<file path="config.mk">
export PLATFORM = asap7
export DESIGN_NAME = lfsr_sequence_generator
export DESIGN_NICKNAME = d
export VERILOG_FILES = /design/src/rtl/lfsr_sequence_generator.sv
export SDC_FILE = /design/constraint.sdc
export NUM_CORES = 1
export LEC_CHECK = 0
export ABC_CLOCK_PERIOD_IN_PS = 210
export BUFFER_PORTS_ARGS = -buffer_cell BUFx2_ASAP7_75t_R
export CORE_MARGIN = 1.5
export CORE_UTILIZATION = 55
export CORNER = BC
export CTS_BUF_LIST = BUFx8_ASAP7_75t_R
export CTS_CLUSTER_SIZE = 14
export DETAILED_ROUTE_END_ITERATION = 8
export PLACE_DENSITY_LB_ADDON = 0.08
export SLEW_MARGIN = 40
export SYNTH_ARGS = -nofsm -noshare
export SYNTH_HDL_FRONTEND = slang
export SYNTH_SLANG_ARGS = --single-unit
</file>
<file path="constraint.sdc">
# times in ps, capacitances in fF
create_clock -name clk -period 210 [get_ports clk]
set_input_delay 10.5 -clock clk [delete_from_list [all_inputs] [get_ports clk]]
set_output_delay 10.5 -clock clk [all_outputs]
set_load 2 [all_outputs]
</file>
<file path="src/rtl/lfsr_sequence_generator.sv">
// Serial test-pattern source: Fibonacci LFSR or rotating pattern with
// seed load, zero-state recovery and sequence period measurement.
module lfsr_sequence_generator #(
    parameter int unsigned      WIDTH = 4,
    parameter logic [WIDTH-1:0] TAPS  = 4'b1100,
    parameter logic [WIDTH-1:0] SEED  = 4'b1000
) (
    input  logic             clk,
    input  logic             reset_n,
    input  logic             en,
    input  logic             load,
    input  logic [WIDTH-1:0] load_val,
    input  logic             mode,
    output logic             seq,
    output logic [WIDTH-1:0] state,
    output logic             period_done,
    output logic [WIDTH-1:0] period_len,
    output logic             lockup
);

    logic [WIDTH-1:0] state_q, state_d;
    logic [WIDTH-1:0] start_q, start_d;
    logic [WIDTH-1:0] cnt_q, cnt_d;
    logic [WIDTH-1:0] len_q, len_d;
    logic             mode_q, mode_d;
    logic             done_q, done_d;
    logic             lock_q, lock_d;

    logic [WIDTH-1:0] nxt;
    logic             fb;

    always_comb begin
        fb = ^(state_q & TAPS);
        // mode equals mode_q whenever a step is actually taken
        if (mode) begin
            nxt = {state_q[WIDTH-2:0], state_q[WIDTH-1]};
        end else begin
            nxt = {state_q[WIDTH-2:0], fb};
        end
    end

    always_comb begin
        state_d = state_q;
        start_d = start_q;
        cnt_d   = cnt_q;
        len_d   = len_q;
        mode_d  = mode_q;
        done_d  = 1'b0;
        lock_d  = 1'b0;

        if (load) begin
            mode_d  = mode;
            cnt_d   = '0;
            if (!mode && load_val == '0) begin
                state_d = SEED;
                start_d = SEED;
                lock_d  = 1'b1;
            end else begin
                state_d = load_val;
                start_d = load_val;
            end
        end else if (mode != mode_q) begin
            mode_d  = mode;
            start_d = state_q;
            cnt_d   = '0;
        end else if (en && !mode && state_q == '0) begin
            state_d = SEED;
            start_d = SEED;
            cnt_d   = '0;
            lock_d  = 1'b1;
        end else if (en) begin
            state_d = nxt;
            if (nxt == start_q) begin
                done_d = 1'b1;
                len_d  = cnt_q + WIDTH'(1);
                cnt_d  = '0;
            end else begin
                cnt_d  = cnt_q + WIDTH'(1);
            end
        end
    end

    always_ff @(posedge clk or negedge reset_n) begin
        if (!reset_n) begin
            state_q <= SEED;
            start_q <= SEED;
            cnt_q   <= '0;
            len_q   <= '0;
            mode_q  <= 1'b0;
            done_q  <= 1'b0;
            lock_q  <= 1'b0;
        end else begin
            state_q <= state_d;
            start_q <= start_d;
            cnt_q   <= cnt_d;
            len_q   <= len_d;
            mode_q  <= mode_d;
            done_q  <= done_d;
            lock_q  <= lock_d;
        end
    end

    assign seq         = state_q[WIDTH-1];
    assign state       = state_q;
    assign period_done = done_q;
    assign period_len  = len_q;
    assign lockup      = lock_q;

endmodule

</file>
# Word level (Yosys, flattened, before mapping)
# Cells that the tools add are included.
# op_classes
magnitude_cmp,0
n_mul,0
bitwise_logic,3
n_shift,0
reduce_logical,13
n_addsub,1
n_mux,25
n_div,0
n_eq_ne,3
# ops
operator,n
two-way mux 4 bit,13
two-way mux 1 bit,12
zero test 4 bit,2
nonzero test 3 bit,2
AND reduction 5 bit,1
adder 4 x 1 -> 4 bit (second input constant),1
equality test 4 bit,1
nonzero test 4 bit,1
parity 4 bit,1
logical AND 1 bit,3
inverter 1 bit,3
inequality test 2 bit (second input constant),1
AND reduction 2 bit,1
nonzero test 2 bit,1
zero test 1 bit,1
inequality test 1 bit,1
# word_totals
word_cells,52
mem_bits_ro,0
memories,0
out_inout_bits,11
latchBits,0
ramBits,0
reg_bits,19
input_bits,9

# Depth between registers and ports, before layout
# Gate-level depths: netlist (run 1).
# logic_depth
word_depth,8
mapped_depth,7
mapped_depth_nobuf,5

# Worst setup path after synthesis (run 1)
# No wires, ideal clock.
# synth_timing
kind,flip-flop to flip-flop
startpoint,reg state_q[2] (netlist: state[2])
endpoint,reg cnt_q[3]
required_ps,195.2
path_stages_with_launch,8
n_path_buf,2
arrival_time_ps,166.3
setup_ps,14.8
setup_slack_ps,28.9
cell_sequence,DFFASRHQNx1 > BUFx6f > OR3x1 > NAND3x1 > AO21x1 > BUFx6f > AND4x1 > AO221x2
# synth_via
elab_chain_len,8
# synth_rtl
element,line,rtl
from (decl),21,"logic [WIDTH-1:0] state_q, state_d;"
from (signal assigned),93,state_q <= state_d;
parity 4 bit,33,fb = ^(state_q & TAPS);
two-way mux 1 bit,35,if (mode) begin
equality test 4 bit,73,if (nxt == start_q) begin
two-way mux 4 bit,73,
two-way mux 4 bit,71,end else if (en) begin
two-way mux 4 bit,66,end else if (en && !mode && state_q == '0) begin
two-way mux 4 bit,62,end else if (mode != mode_q) begin
two-way mux 4 bit,51,if (load) begin
to (signal assigned),95,cnt_q <= cnt_d;
to (decl),23,"logic [WIDTH-1:0] cnt_q, cnt_d;"
# Several ways; a longest one is shown, not always the timed one. The select of a mux whose other input is x is not followed.
# A chain may end at the register's enable or synchronous reset.

# Worst setup path in the final report (run 1)
# Same ends and word-level chain as after synthesis.

==> parameters.txt, run 1 <==
Parameter                              Value

Clock network
  Clock network latency to the later pin of the worst-skew pair ... 34 ps
  Num Clock Sinks ... 19
  Number of CTS-inserted buffers ... 3
  Post-cts gate resize count ... 0
  CTS tree ... done
  CTS root buffer ... BUFx8
  Max Buffers Root-to-Sink ... 2
  H-Tree Level Count ... 1
  CTS clock-pin slew for the worst setup and hold paths ... between 10 and 15 ps

GRT
  Global route overflow ... 0
  All-layer global routing usage ... ~5.5%
  Vias in the first global route ... 1142
  Wire length of the first global-routing pass ... 530 microns
  Maximum number of pins on one net before global-route repair ... 18

Status
  Outcome ... complete, no violations

Layout
  Leading cell type in the layout, fill and taps excluded ... BUFx2
  Fraction of layout instances using a drive strength above 1 ... 40.2%
  Most frequent cells in the layout ... BUFx2, INVx1, DFFASRHQNx1, TIEHIx1, AO21x1
  Number of fill cells ... 160
  Area overhead of the layout relative to synthesis ... 23.8%
  Area occupied by multi-input gates ... between 8 and 9 sq um
  Area occupied by registers ... 7.20 sq um
  Antenna diodes ... 0
  Post-layout instance count excluding filler cells ... between 200 and 250
  # nets final ... between 150 and 200

Timing
  Tmin final ... between 150 and 200 ps
  Worst slew pin tran ... slightly below 60 ps
  Rel. slew slack ... about four fifths
  Total setup violations reported at the end of the flow ... 0
  F_max ... between 5000 and 6000 MHz
  Skew final ... around 1.4 ps
  Tcrit/Tclk final ... 92.3%
  Number of max-slew violations in the final report ... 0
  Setup_tns ... 0 ps
  Hold Violations, Final ... 0
  Hold Slack ... 2.76 ps
  Setup repair after global routing missed its margin ... no

Worst setup path
  Path type of the worst setup path ... reg2reg
  Crit path max fanout ... 9
  Critical Path AT ... about 210 ps
  Critical Path Start Type ... flip-flop
  R2R depth ... 5
  CP Capture Type ... flip-flop
  Required arrival time at the worst endpoint ... approximately 230 ps

Synthesis
  XOR/XNOR Fraction of Synth Area ... roughly 5.6%
  Leading cell types by total area after synthesis ... DFFASRHQNx1, AO21x1, INVx1
  Sequential fraction of the synthesis area ... approximately 42%
  Warnings from Yosys ... 1
  Post-synthesis register bit count ... 19
  Count of different cell masters after synthesis ... 30
  Most used flip-flop cell after synthesis ... DFFASRHQNx1
  Adder-cell area share of the yosys netlist ... 0%
  Post-synth top area share ... 42.1%
  Cell area after technology mapping ... 17.1 sq um
  Synthesized instance count ... ~120
  Share of the synthesized area in compound gates (AO/OA/AOI/OAI) ... 21.4%
  Synth async-reset ratio ... 100%
  Simple-gate share of the synthesized area ... between 15 and 20%
  Most area-hungry cell type in the Yosys netlist ... DFFASRHQNx1
  Main combinational cell family by area after synthesis ... compound AO/OA/AOI/OAI gates
  Mean instance size in the synthesized netlist ... around 0.14 sq um

Detailed routing
  Vias per inst ... about 6.3
  Pre-Repair DR Iteration Count ... 2
  DRC violations left ... 0
  Final Routed Wirelength ... 331 microns
  Via count ... roughly 1300
  Routed WL per cell ... 1.58 microns
  Residual antenna-violating net count after detailed routing ... 0
  Violation count after the first detailed-routing iteration ... 12

Placement
  Cell count after placement ... 193
  Global placement routability congestion ... 0.508
  Buffers on Ports ... 19
  Detailed placer's ending HPWL ... ~240 microns

Floorplanning
  Die Outline Area ... 73.6 sq um
  Die width ... between 8 and 9 microns
  Starting density of the core ... 57.0%
  Area of the core region ... 30.0 sq um
  Number of top-level pins ... 20
  Die Y-Extent ... 8.58 microns
  Floorplan row count ... 20

Job
  Reported max-cap violation count ... 0

Power
  Fraction of power consumed by sequential logic ... between 30% and 40%
  Pwr/cell area ... ~19000 nW/um^2
  Clock share of power ... 27.6%
  Static leakage ... between 10 and 15 nW
  Power Internal ... 0.274 mW
  Net switching power ... 0.126 mW
  Switching part of the total power ... about a third
  Peak ir drop on the vdd network ... between 10 and 15 mV
  Fraction of power consumed by combinational cells ... between 30 and 40%

Hold path
  Worst Hold Path Cells ... 2
  Hold/Removal Path Class ... in2reg
-- sequential cells by signal, indices dropped and copies added, names as in the netlist --
name / cells
cnt_q: 4
period_len: 4
start_q: 4
state: 4
lockup: 1
mode_q: 1
period_done: 1
-- synthesized netlist by cell type (2+ instances only) --
cell and n:
BUFx2 6, BUFx6f 3, OA211x2 5, OA21x2 6
AO21x1 12, OR3x1 10, XNOR2x2 2, AND3x1 4
XOR2x2 4, DFFASRHQNx1 19, OA33x2 2, AOI21x1 3
NAND2x1 2, AND2x2 8, INVx1 22
-- per-layer routing --
metal | vias to the layer above | track usage (%) | part of all wire (%) | wire [microns]
M1 | 486 | - | - | -
M2 | 713 | 12.1 | 36 | 120
M3 | 92 | 10.7 | 47 | 156
M4 | 17 | 1.78 | 12 | 39
M5 | 0 | 2.09 | 3.9 | 13
M6 | 0 | 0 | 0 | 0
M7 | - | 0 | 0 | 0
-- power groups by stage --
stage,Clock (mW),Combinational [mW],Sequential [mW]
after floorplan,0,0.108,0.148
after global placement,0,0.134,0.150
after detailed placement,0,0.135,0.150
after CTS,0.111,0.142,0.148
after global routing,0.115,0.148,0.149
final,0.111,0.141,0.148
-- cells by family after synthesis --
logic type,Yosys count
compound gates,33
other cells,1
simple gates,33
flops,19
buf+inv,31
xor+xnor,6
-- stage by stage --
step / total power [mW] / utilization, % / instance area [sq um] / setup WS, ps
4_1_cts: 0.401 / 70.6 / 21.2 / 17.6
5_1_grt: 0.412 / 70.6 / 21.2 / 13.0
2_1_floorplan: 0.256 / - / 17.9 / 28.9
6_report: 0.400 / 70.6 / 21.2 / 16.1
3_5_place_dp: 0.285 / 65.8 / 19.8 / 19.5
3_3_place_gp: 0.284 / 65.8 / 19.8 / 22.1
-- timing repair --
item,CTS,global route
hold endpoints to repair,26,0
hold buffers,12,0
setup buffers,0,0
-- worst max-delay path: stages (launching register included) --
cell,delay [ps]
DFFASRHQNx1,52
OR3x1,32
NAND3x1,16
AO21x1,37
AND2x4,23
AO221x2,20
-- final cells by class --
| type | instances | share of cell area (%) |
|---|---|---|
| Tie cell | 19 | 3.92 |
| Multi-Input combinational cell | 72 | 37.9 |
| Sequential cell | 19 | 34.0 |
| Clock inverter | 1 | 0.206 |
| Timing Repair Buffer | 33 | 11.5 |
| Inverter | 22 | 4.54 |
| Tap cell | 40 | 5.50 |
| Clock buffer | 3 | 2.48 |
-- final timing paths --
kind                            endpoint          start  slack, ps
min                             state[2]           load          3
min reg2reg                period_len[2]  period_len[2]         50
min in group asynchronous     start_q[3]        reset_n          7
max in group asynchronous  period_len[2]        reset_n        161
max reg2reg                     cnt_q[3]       state[2]         16
max                             cnt_q[3]       state[2]         16
Power figures use the tool's default switching activity.
==> run 2, diff against run 1 <==
--- a/config.mk
+++ b/config.mk
@@ -11,9 +11,9 @@
 export CORE_UTILIZATION = 55
 export CORNER = BC
 export CTS_BUF_LIST = BUFx8_ASAP7_75t_R
-export CTS_CLUSTER_SIZE = 14
+export CTS_CLUSTER_SIZE = 16
 export DETAILED_ROUTE_END_ITERATION = 8
-export PLACE_DENSITY_LB_ADDON = 0.08
+export PLACE_DENSITY_LB_ADDON = 0.2
 export SLEW_MARGIN = 40
 export SYNTH_ARGS = -nofsm -noshare
 export SYNTH_HDL_FRONTEND = slang
==> run 2 against run 1 <==
Effect of this change: non-clock buffer count stayed put; clock-buffer cell count stayed put; via count is 4.7% lower; die area stayed put; sequential power hardly changed; cell count stayed put; total power hardly changed; first-iteration DRC count grew to 4.1 times the previous value; register-to-register slack hardly changed.
==> parameters.txt, run 2 (synthesis results as in run 1) <==
Parameter                              Value

Detailed routing
  Final Routed Wirelength ... 317 microns (-4.2%)
  Pre-Repair DR Iteration Count ... 3 (+1)
  Routed WL per cell ... 1.52 microns (-4.2%)
  M4 routed WL ... 37 microns (-5.1%)
  DRC violations left ... 0 (unchanged)
  Routed length on M2 ... 108 microns (-10%)
  Violation count after the first detailed-routing iteration ... 49 (+37)
  Vias per inst ... 5.96 (-4.7%)
  Top routing layer in use ... M5
  Length of routed M3 wiring ... 159 microns (+1.9%)
  Residual antenna-violating net count after detailed routing ... 0 (unchanged)
  Via count ... 1246 (-4.7%)

Clock network
  Clock network latency to the later pin of the worst-skew pair ... 34 ps (about the same)
  H-Tree Level Count ... 1 (unchanged)
  Max Buffers Root-to-Sink ... 2 (unchanged)
  Setup bufs post-CTS ... 0 (unchanged)
  Num Clock Sinks ... 19 (unchanged)
  CTS tree ... done
  Number of CTS-inserted buffers ... 3 (unchanged)
  CTS root buffer ... BUFx8
  CTS clock-pin slew for the worst setup and hold paths ... 11 ps (about the same)

Timing
  Worst slew pin tran ... 57.4 ps (-0.644 ps)
  Setup repair after global routing missed its margin ... no
  Tmin final ... 193 ps (-0.485 ps)
  Rel. slew slack ... 82.1% (+0.20 points)
  Hold Violations, Final ... 0 (unchanged)
  Skew final ... 1.46 ps (+0.0509 ps)
  Number of max-slew violations in the final report ... 0 (unchanged)
  Total setup violations reported at the end of the flow ... 0 (unchanged)
  Tcrit/Tclk final ... 92.1% (-0.23 points)
  Setup_tns ... 0 ps (unchanged)
  F_max ... 5170 MHz (+0.25%)

Layout
  Final core utilization ... 70.6% (about the same)
  Area overhead of the layout relative to synthesis ... 23.9% (about the same)
  Most frequent cells in the layout ... BUFx2, INVx1, DFFASRHQNx1, TIEHIx1, AO21x1
  Antenna diodes ... 0 (unchanged)
  Cell area after layout ... 21.2 sq um (about the same)
  # nets final ... 179 (unchanged)
  Leading cell type in the layout, fill and taps excluded ... BUFx2
  Fraction of layout instances using a drive strength above 1 ... 40.8% (+0.59 points)

GRT
  Global route overflow ... 0 (unchanged)
  All-layer global routing usage ... 5.37% (-0.10 points)
  Vias in the first global route ... 1190 (+4.2%)
  Wire length of the first global-routing pass ... 530 microns (unchanged)
  Maximum number of pins on one net before global-route repair ... 18 (unchanged)

Hold path
  Hold/Removal Path Class ... in2reg
  HP Start ... load_val[1]
  Worst Hold Path Cells ... 3 (+1)
  Hold EP ... state[1]

Worst setup path
  Path type of the worst setup path ... reg2reg
  Critical Path Start Type ... flip-flop
  Critical Path AT ... 214 ps (about the same)
  Crit path max fanout ... 9 (unchanged)
  List of cells traversed by the critical path ... OR3x1, NAND3x1, AO21x1, AND2x4, AO221x2
  Endpoint of the worst register-to-register path ... cnt_q[3]
  Required arrival time at the worst endpoint ... 230 ps (about the same)
  Worst setup slack for register-to-register paths ... 17 ps (about the same)
  Slowest stage delay, CP ... 52 ps (about the same)
  R2R depth ... 5 (unchanged)
  CP max-delay cell ... DFFASRHQNx1
  CP Capture Type ... flip-flop
  Reg2reg start ... state[2]

Power
  Fraction of power consumed by sequential logic ... 36.9% (about the same)
  Fraction of power consumed by combinational cells ... 35.3% (about the same)
  Power Internal ... 0.274 mW (+0.14%)
  Clock share of power ... 27.8% (+0.2 points)
  Net switching power ... 0.125 mW (-0.54%)
  Total power consumption of the routed design ... 0.400 mW (about the same)
  Switching part of the total power ... 31.4% (-0.15 points)
  Static leakage ... 10.2 nW (+0.16%)
  Peak ir drop on the vdd network ... 13.0 mV (+17%)
  Pwr/cell area ... 18800 nW/um^2 (-0.15%)

Floorplanning
  Area of the core region ... 30.0 sq um (unchanged)
  Floorplan row count ... 20 (unchanged)
  Die Outline Area ... 73.6 sq um (unchanged)
  Die width ... 8.58 microns (unchanged)
  Starting density of the core ... 57.0% (unchanged)
  Number of top-level pins ... 20 (unchanged)
  Die Y-Extent ... 8.58 microns (unchanged)

Placement
  Detailed placer's ending HPWL ... 243 microns (+0.12%)
  Global placement routability congestion ... 0.510 (+0.30%)
  Cell area after placement ... 19.8 sq um (unchanged)
  Buffers on Ports ... 19 (unchanged)

Status
  Outcome ... complete, no violations

Job
  Reported max-cap violation count ... 0 (unchanged)
run 2: stage by stage:
stage	worst slack [ps]	hold slack [ps]	instances
after floorplan	28.9	-15.3	141
after global placement	21.9	19.2	193
after detailed placement	19.6	19.4	193
after CTS	17.9	2.41	209
after global routing	13.2	2.91	209
final	16.6	1.93	209
run 2: metal layers:
layer,vias to the layer above,GRT usage (%)
M4,17,1.57
M7,-,0
M2,668,11.3
M5,0,2.36
M6,0,0
M1,486,-
M3,75,10.9
run 2: final cells by class:
class,count,area [sq um]
fillers,169,8.82
multi-input cells,72,8.03
clock inverters,1,0.0583
well taps,40,1.17
flip-flops and latches,19,7.20
tie cells,19,0.831
repair buffers,33,2.43
clock buffers,3,0.525
inverters,22,0.962
run 2: worst max-delay path by stage:
stage	cells after the start	startpoint	slack (ps)	end
after floorplan	7	state[2]	29	cnt_q[3]
after global placement	5	state[2]	22	cnt_q[3]
after detailed placement	5	state[2]	20	cnt_q[3]
after CTS	5	state[2]	18	cnt_q[3]
after global routing	5	state[3]	13	cnt_q[3]
final	5	state[2]	17	cnt_q[3]
run 2: worst max-delay path: cells and delay by family (launching register included):
family	cells	cell delay, ps
AO/OA/AOI/OAI	2	57
AND/OR/NAND/NOR	3	70
flip-flops	1	52
run 2: power by group through the flow:
| stage | registers [mW] | logic, mW | clock network (mW) |
|---|---|---|---|
| CTS | 0.148 | 0.143 | 0.112 |
| detailed placement | 0.150 | 0.136 | 0 |
| global placement | 0.150 | 0.134 | 0 |
| finish | 0.148 | 0.141 | 0.111 |
| floorplan | 0.148 | 0.108 | 0 |
| global route | 0.149 | 0.148 | 0.115 |
run 2: repair_timing:
action	4_1_cts	5_1_grt
gates resized for setup	0	0
setup endpoints to repair	0	0
hold buffers	12	0
hold endpoints to repair	26	0
